## src/rtl/bkm_bus_master.sv

```systemverilog
// BKM slot-bus initiator: runs one address cycle and one data cycle per command and returns read data.
// Optional card interrupt synchroniser and sticky flag, enabled by defining BKM_BUS_MASTER_IRQ_EN.
`timescale 1ns/1ps
module bkm_bus_master #(
    parameter int SETUP_CYCLES  = 2,
    parameter int STROBE_CYCLES = 4,
    parameter int HOLD_CYCLES   = 2
) (
    input  logic       clk_50mhz_in,
    input  logic       reset,
    input  logic       cmd_valid,
    output logic       cmd_ready,
    input  logic       cmd_write,
    input  logic [7:0] cmd_addr,
    input  logic [7:0] cmd_wdata,
    output logic       rsp_valid,
    output logic [7:0] rsp_rdata,
    output logic       busy,
    output logic       slot_x_int_x,
    output logic       clk_rw,
    output logic       ax_d,
    output logic       r_wx,
    output logic [7:0] ad_out,
    output logic       ad_oe_x,
    input  logic [7:0] ad_in,
    input  logic       irq_x,
    input  logic       irq_clear,
    output logic       irq_pending
);

    localparam logic [2:0] S_IDLE     = 3'd0;
    localparam logic [2:0] S_A_SETUP  = 3'd1;
    localparam logic [2:0] S_A_STROBE = 3'd2;
    localparam logic [2:0] S_A_HOLD   = 3'd3;
    localparam logic [2:0] S_D_SETUP  = 3'd4;
    localparam logic [2:0] S_D_STROBE = 3'd5;
    localparam logic [2:0] S_D_HOLD   = 3'd6;
    localparam logic [2:0] S_DONE     = 3'd7;

    localparam logic [7:0] SETUP_LOAD  = 8'(SETUP_CYCLES - 1);
    localparam logic [7:0] STROBE_LOAD = 8'(STROBE_CYCLES - 1);
    localparam logic [7:0] HOLD_LOAD   = 8'(HOLD_CYCLES - 1);

    logic [2:0] state;
    logic [2:0] state_nxt;
    logic [7:0] cnt;
    logic [7:0] cnt_load;
    logic       last;
    logic       wr_q;
    logic [7:0] addr_q;
    logic [7:0] wdata_q;
    logic       in_a;
    logic       in_d;

    assign last = (cnt == 8'd0);

    always_comb begin
        state_nxt = state;
        case (state)
            S_IDLE:     if (cmd_valid) state_nxt = S_A_SETUP;
            S_A_SETUP:  if (last) state_nxt = S_A_STROBE;
            S_A_STROBE: if (last) state_nxt = S_A_HOLD;
            S_A_HOLD:   if (last) state_nxt = S_D_SETUP;
            S_D_SETUP:  if (last) state_nxt = S_D_STROBE;
            S_D_STROBE: if (last) state_nxt = S_D_HOLD;
            S_D_HOLD:   if (last) state_nxt = S_DONE;
            default:    state_nxt = S_IDLE;
        endcase
    end

    // The down-counter is reloaded with (width - 1) whenever a new state is entered.
    always_comb begin
        cnt_load = 8'd0;
        case (state_nxt)
            S_A_SETUP, S_D_SETUP:   cnt_load = SETUP_LOAD;
            S_A_STROBE, S_D_STROBE: cnt_load = STROBE_LOAD;
            S_A_HOLD, S_D_HOLD:     cnt_load = HOLD_LOAD;
            default:                cnt_load = 8'd0;
        endcase
    end

    always_ff @(posedge clk_50mhz_in or posedge reset) begin
        if (reset) begin
            state <= S_IDLE;
            cnt   <= 8'd0;
        end else begin
            state <= state_nxt;
            if (state_nxt != state) begin
                cnt <= cnt_load;
            end else if (!last) begin
                cnt <= cnt - 8'd1;
            end
        end
    end

    always_ff @(posedge clk_50mhz_in or posedge reset) begin
        if (reset) begin
            wr_q    <= 1'b0;
            addr_q  <= 8'h00;
            wdata_q <= 8'h00;
        end else if (state == S_IDLE && cmd_valid) begin
            wr_q    <= cmd_write;
            addr_q  <= cmd_addr;
            wdata_q <= cmd_wdata;
        end
    end

    // Card data is taken on the edge that ends the data strobe.
    always_ff @(posedge clk_50mhz_in or posedge reset) begin
        if (reset) begin
            rsp_rdata <= 8'h00;
        end else if (state == S_D_STROBE && last && !wr_q) begin
            rsp_rdata <= ad_in;
        end
    end

    assign in_a = (state == S_A_SETUP) || (state == S_A_STROBE) || (state == S_A_HOLD);
    assign in_d = (state == S_D_SETUP) || (state == S_D_STROBE) || (state == S_D_HOLD);

    assign cmd_ready    = (state == S_IDLE);
    assign busy         = (state != S_IDLE);
    assign rsp_valid    = (state == S_DONE);
    assign slot_x_int_x = !(in_a || in_d);
    assign clk_rw       = !((state == S_A_STROBE) || (state == S_D_STROBE));
    assign ax_d         = !in_a;
    assign r_wx         = (in_a || in_d) ? !wr_q : 1'b1;
    assign ad_out       = in_a ? addr_q : ((in_d && wr_q) ? wdata_q : 8'h00);
    assign ad_oe_x      = !(in_a || (in_d && wr_q));

`ifdef BKM_BUS_MASTER_IRQ_EN
    logic irq_s1;
    logic irq_s2;

    // Set has priority over clear while the synchronised line is still low.
    always_ff @(posedge clk_50mhz_in or posedge reset) begin
        if (reset) begin
            irq_s1      <= 1'b1;
            irq_s2      <= 1'b1;
            irq_pending <= 1'b0;
        end else begin
            irq_s1      <= irq_x;
            irq_s2      <= irq_s1;
            irq_pending <= !irq_s2 || (irq_pending && !irq_clear);
        end
    end
`else
    logic unused_irq;
    assign unused_irq  = ^{irq_x, irq_clear};
    assign irq_pending = 1'b0;
`endif

endmodule

```

## config.mk

```make
export PLATFORM = ihp-sg13g2
export DESIGN_NAME = bkm_bus_master
export DESIGN_NICKNAME = d
export VERILOG_FILES = /design/src/rtl/bkm_bus_master.sv
export SDC_FILE = /design/constraint.sdc
export NUM_CORES = 1
export LEC_CHECK = 0
export BUFFER_PORTS_ARGS = -buffer_cell sg13g2_buf_4
export CAP_MARGIN = 0
export CORE_MARGIN = 30
export CORE_UTILIZATION = 56
export DETAILED_ROUTE_END_ITERATION = 16
export PLACE_DENSITY = 0.87
export SYNTH_ARGS = -nofsm -noshare
export SYNTH_HDL_FRONTEND = slang
export SYNTH_SLANG_ARGS = --single-unit
```

## constraint.sdc

```tcl
create_clock -name clk_50mhz_in -period 1.8 [get_ports clk_50mhz_in]
set_input_delay 0.36 -clock clk_50mhz_in [delete_from_list [all_inputs] [get_ports clk_50mhz_in]]
set_output_delay 0.36 -clock clk_50mhz_in [all_outputs]
set_load 0.02 [all_outputs]
```

== Word level (Yosys, flattened, before mapping) ==
Cells that the tools add are included.

* Input bits: 30
* Word-level logic and storage cells: 57
* Output and inout bits: 25
* Bits in registers: 36

* Reductions and logical operators: 21
* Equal/unequal tests: 15
* Add/sub/neg operators: 1
* Muxes and demuxes: 14

{| class="wikitable"
|+ Operators with widths
! kind !! count
|-
| $mux W8 || 4
|-
| $eq A3 B3 Y1 const B || 7
|-
| $mux W3 || 7
|-
| $pmux W3 S7 || 1
|-
| $eq A3 B2 Y1 const B || 4
|-
| $logic_not A8 Y1 || 1
|-
| $sub A8 B1 Y8 const B || 1
|-
| $logic_or A1 B1 Y1 || 7
|-
| $eq A3 B1 Y1 const B || 2
|-
| $logic_not A1 Y1 || 5
|-
| $logic_and A1 B1 Y1 || 4
|-
| $pmux W2 S2 || 1
|-
| $reduce_or A4 Y1 || 1
|-
| $logic_not A3 Y1 || 1
|-
| $ne A3 B3 Y1 || 1
|-
| $reduce_bool A3 Y1 || 1
|-
| $ne A2 B1 Y1 const B || 1
|-
| $reduce_or A2 Y1 || 1
|-
| $mux W1 || 1
|}

== Longest topological paths before layout ==
Gate-level depths: netlist of run 1.

* Depth after elaboration: 7
* Mapped depth: 7
* Mapped depth without buffers: 5

== Least setup slack after synthesis of run 1 ==
OpenSTA, ideal clock, no wires.

* Kind: reg-to-output
* From: register state[1]
* To: output port ad_out[0]
* Setup slack: 0.667 ns
* Path buffers: 1
* Data arrival time: 0.773 ns
* Stages on the path, launching flop included: 6
* Required time: 1.440 ns
* Cells stage by stage: dfrbpq_1 -> buf_4 -> inv_1 -> a21oi_1 -> a22oi_1 -> inv_1

* Longest elaborated chain between the ends: 6
* Elaborated cells on any way between the ends: 13
* Classes of those cells: eq/ne (6); mux (2); reduce/logical (5)

{| class="wikitable"
|+ RTL lines
! what !! RTL line !! RTL
|-
| start: declaration || 44 || <nowiki>logic [2:0] state;</nowiki>
|-
| start signal: assignment || 87 || <nowiki>state <= state_nxt;</nowiki>
|-
| $eq A3 B3 Y1 || 118 || <nowiki>assign in_d = (state == S_D_SETUP) || (state == S_D_STROBE) || (state == S_D_HOLD);</nowiki>
|-
| $logic_or A1 B1 Y1 (2 in a row) || 118 ||
|-
| $logic_and A1 B1 Y1 || 127 || <nowiki>assign ad_out = in_a ? addr_q : ((in_d && wr_q) ? wdata_q : 8'h00);</nowiki>
|-
| $mux W8 || 127 ||
|-
| $mux W8 (*) || 127 ||
|-
| end: declaration || 23 || <nowiki>output logic [7:0] ad_out,</nowiki>
|}

Mark *: on every way between the ends. The rest lies on a longest branch, timed or not.

== Worst setup path after layout of run 1 ==
* From: register state[0]
* To: output port ad_out[3]

The elaborated chain is that of the path after synthesis.

==> results of run 1 <==
==> cells by family after synthesis <==
group                     Yosys count  synth area share
buffers and inverters              26            0.0694
DFF                                36             0.567
other                               1           0.00233
and+or+nand+nor                    41             0.125
xor gates and xnor gates            1           0.00467
AOI/OAI and AO/OA                  23            0.0734
muxes                              27             0.158
==> state kept, by name, summed over array words and instances (netlist names) <==
signal	count
addr_q	8
cnt	8
rsp_rdata	8
wdata_q	8
state	3
wr_q	1
==> placed cells by master (no fill, tap or decap) <==
cell type	count
buf_4	60
dfrbpq_1	36
mux2_1	27
inv_1	19
nor2_1	12
buf_1	12
a22oi_1	9
a21oi_1	8
nand2_1	7
o21ai_1	5
nor2b_1	5
and3_1	3
or4_1	3
or3_1	2
nand2b_1	2
nor3_2	2
nor4_1	2
nor3_1	2
inv_2	1
nand3_1	1
xor2_1	1
a21o_1	1
tielo	1
buf_2	1
==> power by group <==
part | internal, mW | total (mW) | switching (mW)
Sequential | 1.55 | 1.69 | 0.138
Clock | 0.190 | 0.368 | 0.179
Combinational | 0.650 | 1.27 | 0.618
Total | 2.39 | 3.33 | 0.935
==> final timing paths <==
path | start | end | slack, ps | cells past startpoint
min in group asynchronous | reset | wdata_q[4] | 480 | 2
worst max-delay path | state[0] | ad_out[3] | 170 | 7
worst min-delay path | wdata_q[0] | wdata_q[0] | 320 | 1
worst max register to register | state[0] | wdata_q[2] | 390 | 6
worst min register to register | wdata_q[0] | wdata_q[0] | 320 | 1
max in group asynchronous | reset | wdata_q[0] | 900 | 4
==> critical path, cell delays in order, from the launching register on <==
cell and delay, ps:
dfrbpq_1 210, buf_1 160, nand2_1 120, and3_1 130
buf_1 160, a22oi_1 130, inv_1 50, buf_4 90
==> Yosys cell counts, drive strengths merged <==
library cell,instances,share of area
nand3,1,0.0029
or4,3,0.014
and3,3,0.012
inv,16,0.029
a21oi,8,0.023
nor4,2,0.0070
xor2,1,0.0047
or3,2,0.0082
nor2b,5,0.015
buf,10,0.041
nand2,7,0.016
a22oi,9,0.031
a21o,1,0.0041
nor3,4,0.016
o21ai,5,0.015
nand2b,2,0.0058
tielo,1,0.0023
mux2,27,0.16
dfrbpq,36,0.57
nor2,12,0.028
==> final cells by class <==
cell class / count / area share
Multi-Input combinational cell: 92 / 0.283
Clock inverter: 4 / 0.00548
Sequential cell: 36 / 0.444
Timing Repair Buffer: 64 / 0.211
Inverter: 16 / 0.0224
Tie cell: 1 / 0.00183
Clock buffer: 9 / 0.0329
==> through the flow <==
stage               power [mW]  hold slack [ps]  instance area (um2)
floorplan                 2.45              284                 3110
global placement          2.94              292                 3820
detailed placement        3.00              311                 3820
CTS                       3.37              322                 3970
global route              3.50              311                 3970
finish                    3.33              319                 3970
==> layer usage <==
layer | vias up | track usage | part of all wire
Metal4 | 0 | 0 | 0.018
Metal5 | - | 0 | 0
Metal1 | 688 | - | -
Metal2 | 596 | 0.117 | 0.54
Metal3 | 21 | 0.0811 | 0.44
==> run summary, run 1 <==
During placement, the flow inserted port buffers numbering 51. Gates resized during post-CTS repair numbered 0. Once detail routing completed, the nets flagged for antenna violations numbered 0. The number of slew-limit violations in the final report is 0, and the number of hold violations in the final report is 0. The cell count after synthesis came out at 155. The biggest fanout along the worst timing path is 8. The run gives 5970 uV as the maximum vdd drop. The average instance in the mapped netlist occupies 20.1 um2. Metal2 routed wirelength after detailed routing: 3.46 mm. The worst relative slew slack is 0.851, and the via-per-instance ratio is 5.88.

The run gives 0 as the number of buffers inserted for hold repair after clock tree synthesis. The run gives 0.748 as the final cell utilization of the core. The critical path startpoint category was a flop. The tools report the portion of the post-synthesis area used by sequential elements as 0.567. The leakage power of the design came out at 114 nW. The logs give 0 for the number of max-fanout violations in the final report and 0 for the number of well taps.

The later pin in the worst-skew pair is clocked with a latency of 220 ps. The width of the chip came out at 135 um. Registers take 0.00176 mm2. Counting every net in the synthesized netlist gives 185.

The remaining routing DRC violations is 0. The tools report the number of diodes added for antenna fixing as 0. The run gives 9.51 mm as the global-route wire length before repair. The initialized floorplan defines 19 standard-cell rows. After the last flow step, the layout net total stands at 250.

The worst setup path is of the reg -> out kind. The clock-pin slew on the worst setup and hold paths is 40 ps, and the number of buffers inserted during clock tree synthesis is 9. The effective utilization at floorplan came out at 0.586. The overall routing resource usage is 0.0485.

The number of clock sinks seen by CTS is 36, and the setup slack after placement is 391 ps. Entering global routing, the biggest net connects 9 pins. At the worst endpoint, the arrival time is 1270 ps. The detailed router placed 1,305 vias in this run.

Wires add up to 6.38 mm. Half-perimeter wire length of the detailed placement result: 5.35 mm. The fraction of layout instances using a drive strength above 1 is 0.288, and the required time of the critical path is 1440 ps.

The number of setup buffers added after CTS is 0, and the area enclosed by the die boundary is 0.0181 mm2. The logs give 0 ps for the sum of negative setup slack and 114 um for the total length of routed Metal4 wires. The number of distinct library cells after synthesis was 25. The number of I/O pins is 55, and the global-route congestion overflow total is 0. First-pass iteration count of the detailed router: 4. The run gives 0 as the number of antenna violations at the first check in global routing. The logs give 0 for the final number of setup-violating endpoints and 0.544 for the final estimated routing congestion in global placement. Maximum clock insertion buffer count: 2. Dividing the detail-routed wire length by the instance count gives 28.7 um.

Subtracting the final worst setup slack from the clock period gives 1630 ps. The root buffer cell chosen for the clock tree is buf_4. Across the routed clock network, the largest skew measured is 4.06 ps.

The number of warnings reported in the yosys synthesis log came out at 1. After detailed routing, the Metal3 layer carries 2.80 mm of wire. The number of max-cap violations was 0; the area occupied by multi-input gates was 0.00112 mm2. Setup repair after global routing left no endpoint under its margin. The mapped netlist covers 0.00311 mm2. The die is 135 um tall.

The peak clock frequency supported by timing was 0.615 GHz; the area growth from synthesis to layout was 27.7%. The tools report the cell total after placement as 209. The worst setup path is captured at a primary output. CTS built an H-tree with a depth of 3. The part of the cycle the worst path needs is 0.903, and the number of global-route vias before repair is 1,404.

TritonCTS built the clock tree. The tools report the number of design-rule violations left by the first detailed-router iteration as 41. The power per cell area came out at 838 mW/mm2. The post-synthesis sequential element count came out at 36. After the flow finishes, the layout carries non-filler instances totaling 222. For the number of fillers in the final layout, the log shows 234.

The placeable core region was 0.00531 mm2; the transition at the pin with the smallest max-transition slack was 373 ps. The run finished with clean final reports. The run gives 174 ps as the worst-case setup margin in the final layout. In this run the worst hold path is classified as reg -> reg.
No activity file was read; power rests on OpenSTA's default activity.
==> inputs of run 2 (changes only) <==
--- a/config.mk
+++ b/config.mk
@@ -7,10 +7,10 @@
 export LEC_CHECK = 0
 export BUFFER_PORTS_ARGS = -buffer_cell sg13g2_buf_4
 export CAP_MARGIN = 0
-export CORE_MARGIN = 30
-export CORE_UTILIZATION = 56
+export CORE_MARGIN = 24
+export CORE_UTILIZATION = 40
+export CTS_CLUSTER_DIAMETER = 200
 export DETAILED_ROUTE_END_ITERATION = 16
-export PLACE_DENSITY = 0.87
 export SYNTH_ARGS = -nofsm -noshare
 export SYNTH_HDL_FRONTEND = slang
 export SYNTH_SLANG_ARGS = --single-unit
==> run 2 against run 1 <==
Effect of this change:
- cell count is 0.45% higher
- count of clock-buffer cells in the layout did not move
- via count is 1.7% higher
- non-clock buffer count rose by 1
- hold slack better by 0.54 ps
- clock power up 2%
- largest power group unchanged
- highest routed layer is now Metal5
==> run summary, run 2 (synthesis results as in run 1) <==
The flow ran to the end, and the final reports show no timing, DRC or antenna violations. The tools report the number of slew-limit violations in the final report as 0 (unchanged). The critical path startpoint category is a flop (unchanged). The leakage power of the design was 236 nW (was 114 nW). The effective utilization at floorplan came out at 0.426 (was 0.586). The worst relative slew slack is 0.892 (was 0.851), and the number of design-rule violations left by the first detailed-router iteration is 69 (was 41). The logs give 1,436 (was 1,404) for the number of global-route vias before repair and 0 (unchanged) for the number of max-fanout violations in the final report. The placed standard-cell area was 0.00382 mm2 (about the same).

TritonCTS built the clock tree. The tools report the clock root buffer as buf_4 (unchanged). Fraction of layout instances using a drive strength above 1: 0.287 (was 0.288). The biggest fanout along the worst timing path was 8 (unchanged).

The run gives 9 (unchanged) as the maximum number of pins on one net before global-route repair. The total power of the final layout came out at 3.34 mW (was 3.33 mW). The final number of setup-violating endpoints is 0 (unchanged). Vias after detailed routing: 1,327 (was 1,305). The peak clock frequency supported by timing is 0.616 GHz (was 0.615 GHz), and the y dimension of the die is 136 um (was 135 um). Top library cells by usage in the layout, fill and taps aside: buf_4 (61), dfrbpq_1 (36), mux2_1 (27) (was buf_4 (60), dfrbpq_1 (36), mux2_1 (27)). Kind of critical path: reg -> out (unchanged). For the final antenna-violating net count, the log shows 0 (unchanged). The total internal power was 2.40 mW (was 2.39 mW).

The half-perimeter wire length of the detailed placement result was 5.06 mm (was 5.35 mm); the average wire per standard cell was 28.1 um (was 28.7 um). The final design instance area without fill was 0.00398 mm2 (was 0.00397 mm2); the number of antenna violations at the first check in global routing was 0 (unchanged). The area growth from synthesis to layout is 28.1% (was 27.7%), and the worst-case setup margin in the final layout is 175 ps (was 174 ps). The maximum clock insertion buffer count is 2 (unchanged), and the number of input and output port buffers inserted is 51 (unchanged). Number of max-cap violations: 0 (unchanged). The number of diodes added for antenna fixing is 0 (unchanged), and the total length of routed wires is 6.27 mm (was 6.38 mm). The fraction of power consumed by the clock network is 0.113 (was 0.111), and the number of levels in the clock H-tree is 3 (unchanged).

The tools report the cell row count as 22 (was 19). Commonest non-fill, non-tap cell in the layout: buf_4 (unchanged). The tools report the setup slack after placement as 331 ps (was 391 ps). The arrival time reported for the critical path endpoint was 1260 ps (was 1270 ps); the net load switching power was 0.936 mW (was 0.935 mW). The endpoint class of the critical path was a primary output (unchanged). Worst hold-check path type: reg -> reg (unchanged).

The width of the chip is 136 um (was 135 um), and the global-route congestion overflow total is 0 (unchanged). The number of clock sinks seen by CTS is 36 (unchanged). The number of buffers inserted during clock tree synthesis was 9 (unchanged); the transition at the pin with the smallest max-transition slack was 271 ps (was 373 ps).

The logs give 0.509 (was 0.508) for the portion of total power attributed to sequential cells and 0.378 (was 0.381) for the combinational cell fraction of total power. The run gives 2.98 mm (was 2.80 mm) as the routed wire length on Metal3. The area enclosed by the die boundary is 0.0185 mm2 (was 0.0181 mm2). The number of fillers in the final layout was 404 (was 234). Maximum vdd drop: 4730 uV (was 5970 uV). The power per cell area was 838 mW/mm2 (about the same); the overall routing resource usage was 0.0500 (was 0.0485).

The tools report the Metal2 routed wirelength after detailed routing as 3.12 mm (was 3.46 mm). The total length of routed Metal4 wires was 162 um (was 114 um); the required time of the critical path was 1440 ps (about the same). The via-per-instance ratio works out to 5.95 (was 5.88). The clock-pin slew on the worst setup and hold paths was 40 ps (about the same). Setup repair after global routing left no endpoint under its margin. The part of the cycle the worst path needs was 0.903 (about the same); the number of well taps was 0 (unchanged).

The tools report the sum of negative setup slack as 0 ps (unchanged). The run gives 55 (unchanged) as the number of I/O pins. Remaining routing DRC violations: 0 (unchanged).

The placeable core region is 0.00730 mm2 (was 0.00531 mm2). The logs give 0 (unchanged) for the number of hold violations in the final report and 251 (was 250) for the number of nets in the finished design. The final estimated routing congestion in global placement was 0.536 (was 0.544); the final worst clock skew was 4.44 ps (was 4.06 ps).

The clock insertion delay at the later pin of the skew report came out at 220 ps (about the same). The time the worst path needs with I/O delays and setup was 1620 ps (was 1630 ps); the global-route wire length before repair was 9.74 mm (was 9.51 mm). The run gives 320 ps (was 319 ps) as the worst hold-check slack. The area occupied by multi-input gates was 0.00112 mm2 (unchanged); the first-pass iteration count of the detailed router was 4 (unchanged). The switching fraction of total power was 0.281 (about the same); the total area of sequential cells was 0.00176 mm2 (unchanged).
[run 2: cell count changes in the layout (fill, tap and decap cells not counted)]
cell	previous run	this run
buf_4	60	61
buf_1	12	13
buf_2	1	0
[run 2: power groups by stage]
stage / Sequential, mW / Clock, mW / Combinational, mW
after floorplan: 1.71 / 0 / 0.746
after global placement: 1.70 / 0 / 1.24
after detailed placement: 1.71 / 0 / 1.27
after CTS: 1.70 / 0.389 / 1.27
after global routing: 1.73 / 0.424 / 1.38
final: 1.70 / 0.376 / 1.26
[run 2: worst max-delay path, cell delays in order (launching register included)]
cell	delay, ps
dfrbpq_1	230
buf_1	150
inv_1	80
a21oi_1	160
buf_4	170
a22oi_1	90
inv_1	60
buf_4	100
[run 2: worst paths after layout]
| check | from | end | slack, ps | depth (start not counted) |
|---|---|---|---|---|
| min in group asynchronous | reset | state[1] | 570 | 3 |
| hold / removal | cnt[7] | cnt[7] | 320 | 2 |
| setup reg to reg | state[0] | addr_q[0] | 400 | 6 |
| max in group asynchronous | reset | rsp_rdata[4] | 990 | 4 |
| hold reg to reg | cnt[7] | cnt[7] | 320 | 2 |
| setup / recovery | state[0] | ad_out[7] | 180 | 7 |
[run 2: through the flow]
| step | instances | utilization |
|---|---|---|
| 2_1_floorplan | 155 | - |
| 3_3_place_gp | 210 | 0.524 |
| 3_5_place_dp | 210 | 0.524 |
| 4_1_cts | 223 | 0.544 |
| 5_1_grt | 223 | 0.545 |
| 6_report | 223 | 0.545 |
[run 2: what timing repair did]
item	4_1_cts	5_1_grt
hold buffers	0	0
gates resized for setup	0	2
endpoints found under the setup margin	0	6
setup buffers	0	0
[run 2: cell type report]
cell class | instances | area share
Sequential cell | 36 | 0.443
Multi-Input combinational cell | 92 | 0.282
Timing Repair Buffer | 65 | 0.213
Clock buffer | 9 | 0.0328
Inverter | 16 | 0.0223
Clock inverter | 4 | 0.00546
Tie cell | 1 | 0.00182
[run 2: metal layers]
layer	vias to the layer above	part of all wire	track usage
Metal2	600	0.50	0.120
Metal3	37	0.48	0.0841
Metal1	688	-	-
Metal5	-	0.00032	0
Metal4	2	0.026	0
==> inputs of run 3 (changes only) <==
==> constraint.sdc (replaced) <==
create_clock -name clk_50mhz_in -period 1.8 [get_ports clk_50mhz_in]
set_input_delay 0.27 -clock clk_50mhz_in [delete_from_list [all_inputs] [get_ports clk_50mhz_in]]
set_output_delay 0.27 -clock clk_50mhz_in [all_outputs]
set_load 0.02 [all_outputs]
==> run 3 against run 2 <==
Effect of this change:
- sequential power hardly changed
- via count shrank 3.9%
- flip-flop and latch count is the same
- maximum frequency is 5.9% higher
- cell count rose by 0.90%
- global-route usage decreased by 0.23 points
==> run summary, run 3 (synthesis results as in run 1) <==
The run finished with clean final reports. Final number of setup-violating endpoints: 0 (unchanged). The tools report the final estimated routing congestion in global placement as 0.538 (was 0.536). The run gives 41 (was 69) as the number of design-rule violations left by the first detailed-router iteration. The tools report the vias after detailed routing as 1,275 (was 1,327). Post-layout instance count excluding filler cells: 225 (was 223). The number of stages on the worst hold path is 2 (unchanged), and the global-route wire length before repair is 9.34 mm (was 9.74 mm). The logs give 212 (was 210) for the cell total after placement and 253 (was 251) for the number of nets in the finished design.

The tools report the cell row count as 22 (unchanged). The number of max-fanout violations in the final report was 0 (unchanged); the number of diodes added for antenna fixing was 0 (unchanged). The clock root buffer is buf_4 (unchanged).

The total of cells resized after clock tree synthesis is 0 (unchanged). The y dimension of the die was 136 um (unchanged). The number of buffers inserted during clock tree synthesis was 9 (unchanged).

The run gives 2 (unchanged) as the maximum clock insertion buffer count. The run gives 389 (was 404) as the number of fillers in the final layout. The number of clock sinks seen by CTS was 36 (unchanged). Top library cells by usage in the layout, fill and taps aside: buf_4 (60), dfrbpq_1 (36), mux2_1 (27) (was buf_4 (61), dfrbpq_1 (36), mux2_1 (27)). The sum of negative setup slack was 0 ps (unchanged); the biggest fanout along the worst timing path was 8 (unchanged). For the final worst clock skew, the log shows 3.36 ps (was 4.44 ps). The number of well taps was 0 (unchanged). Part of the cycle the worst path needs: 0.852 (was 0.903). The worst hold-check path type was in -> reg (was reg -> reg). The tools report the first-pass iteration count of the detailed router as 4 (unchanged). The run gives 2.80 mm (was 2.98 mm) as the routed wire length on Metal3. Area enclosed by the die boundary: 0.0185 mm2 (unchanged).

Power per cell area: 828 mW/mm2 (was 838 mW/mm2). The commonest non-fill, non-tap cell in the layout was buf_4 (unchanged). The global-route congestion overflow total is 0 (unchanged), and the leakage power of the design is 237 nW (was 236 nW).

The Metal2 routed wirelength after detailed routing came out at 3.14 mm (was 3.12 mm). For the total length of routed Metal4 wires, the log shows 8 um (was 162 um). The number of levels in the clock H-tree was 3 (unchanged). The logs give 0.426 (unchanged) for the effective utilization at floorplan and 0.00730 mm2 (unchanged) for the placeable core region.

Setup repair after global routing left no endpoint under its margin. The via-per-instance ratio was 5.67 (was 5.95). The maximum vdd drop was 7610 uV (was 4730 uV); the transition at the pin with the smallest max-transition slack was 272 ps (was 271 ps). The fraction of layout instances using a drive strength above 1 was 0.280 (was 0.287). The tools report the number of I/O pins as 55 (unchanged). The tools report the critical path startpoint category as a flop (unchanged).

The remaining routing DRC violations was 0 (unchanged). The tools report the half-perimeter wire length of the detailed placement result as 4.79 mm (was 5.06 mm). The tools report the total length of routed wires as 5.96 mm (was 6.27 mm).

The time the worst path needs with I/O delays and setup works out to 1530 ps (was 1620 ps). The endpoint class of the critical path is a primary output (unchanged). TritonCTS built the clock tree. Average wire per standard cell: 26.5 um (was 28.1 um). Number of slew-limit violations in the final report: 0 (unchanged).

The run gives 9 (unchanged) as the maximum number of pins on one net before global-route repair. The run gives 1260 ps (about the same) as the arrival time reported for the critical path endpoint. The number of antenna violations at the first check in global routing is 0 (unchanged), and the final antenna-violating net count is 0 (unchanged).

The width of the chip is 136 um (unchanged), and the number of buffers inserted for hold repair after clock tree synthesis is 0 (unchanged). Clock-pin slew on the worst setup and hold paths: 40 ps (about the same). The total power of the final layout was 3.31 mW (was 3.34 mW); the required time of the critical path was 1530 ps (was 1440 ps).

The total area of sequential cells is 0.00176 mm2 (unchanged). The number of hold violations in the final report is 0 (unchanged), and the area growth from synthesis to layout is 28.4% (was 28.1%). The depth of the worst register-to-register path is 6 (unchanged).

The area occupied by multi-input gates is 0.00112 mm2 (unchanged). For the clock insertion delay at the later pin of the skew report, the log shows 220 ps (about the same). Kind of critical path: reg -> out (unchanged). The number of setup buffers added after CTS is 0 (unchanged), and the number of global-route vias before repair is 1,396 (was 1,436). The logs give 0 (unchanged) for the number of max-cap violations and 0.892 (about the same) for the worst relative slew slack.

For the overall routing resource usage, the log shows 0.0477 (was 0.0500). The peak clock frequency supported by timing is 0.652 GHz (was 0.616 GHz), and the number of input and output port buffers inserted is 51 (unchanged).
[run 3: cell types whose count changed in the layout (fill, tap and decap cells not counted)]
cell and delta:
buf_4 -1, buf_1 +3
[run 3: worst max-delay path: stages (launching register included)]
cell      delay [ps]
dfrbpq_1         200
buf_1            150
inv_1             90
a21oi_1          140
buf_1            210
a22oi_1          120
inv_1             50
buf_4            100
[run 3: stage by stage]
step	utilization	cell area [um2]	hold WS, ps	setup WS (ps)
4_1_cts	0.546	3990	221	239
3_5_place_dp	0.526	3840	311	397
5_1_grt	0.546	3990	209	111
3_3_place_gp	0.526	3840	301	446
6_report	0.546	3990	232	267
2_1_floorplan	-	3110	284	697
[run 3: area by class of cell]
cell class                 instances  area share
inverter                          16      0.0223
clock buffer                       9      0.0327
sequential                        36       0.442
clock inverter                     4     0.00545
tie                                1     0.00182
multi-input combinational         92       0.281
timing repair buffer              67       0.215
[run 3: path summary, 6_finish.rpt]
path                            slack, ps       start            to
worst max-delay path                  270    state[1]     ad_out[1]
worst min-delay path                  230    ad_in[6]  rsp_rdata[6]
worst max register to register        390    state[0]     addr_q[7]
worst min register to register        320  wdata_q[4]    wdata_q[4]
max in group asynchronous            1000       reset    wdata_q[6]
min in group asynchronous             290       reset  rsp_rdata[4]
[run 3: power breakdown]
group | internal (mW) | total, mW | switching, mW
clock network | 0.190 | 0.374 | 0.184
registers | 1.55 | 1.69 | 0.142
logic | 0.650 | 1.24 | 0.589
[run 3: per-layer routing]
metal,vias to the layer above,GRT usage,part of all wire
Metal2,575,0.118,0.53
Metal4,0,0,0.0013
Metal5,-,0,0
Metal1,694,-,-
Metal3,6,0.0777,0.47
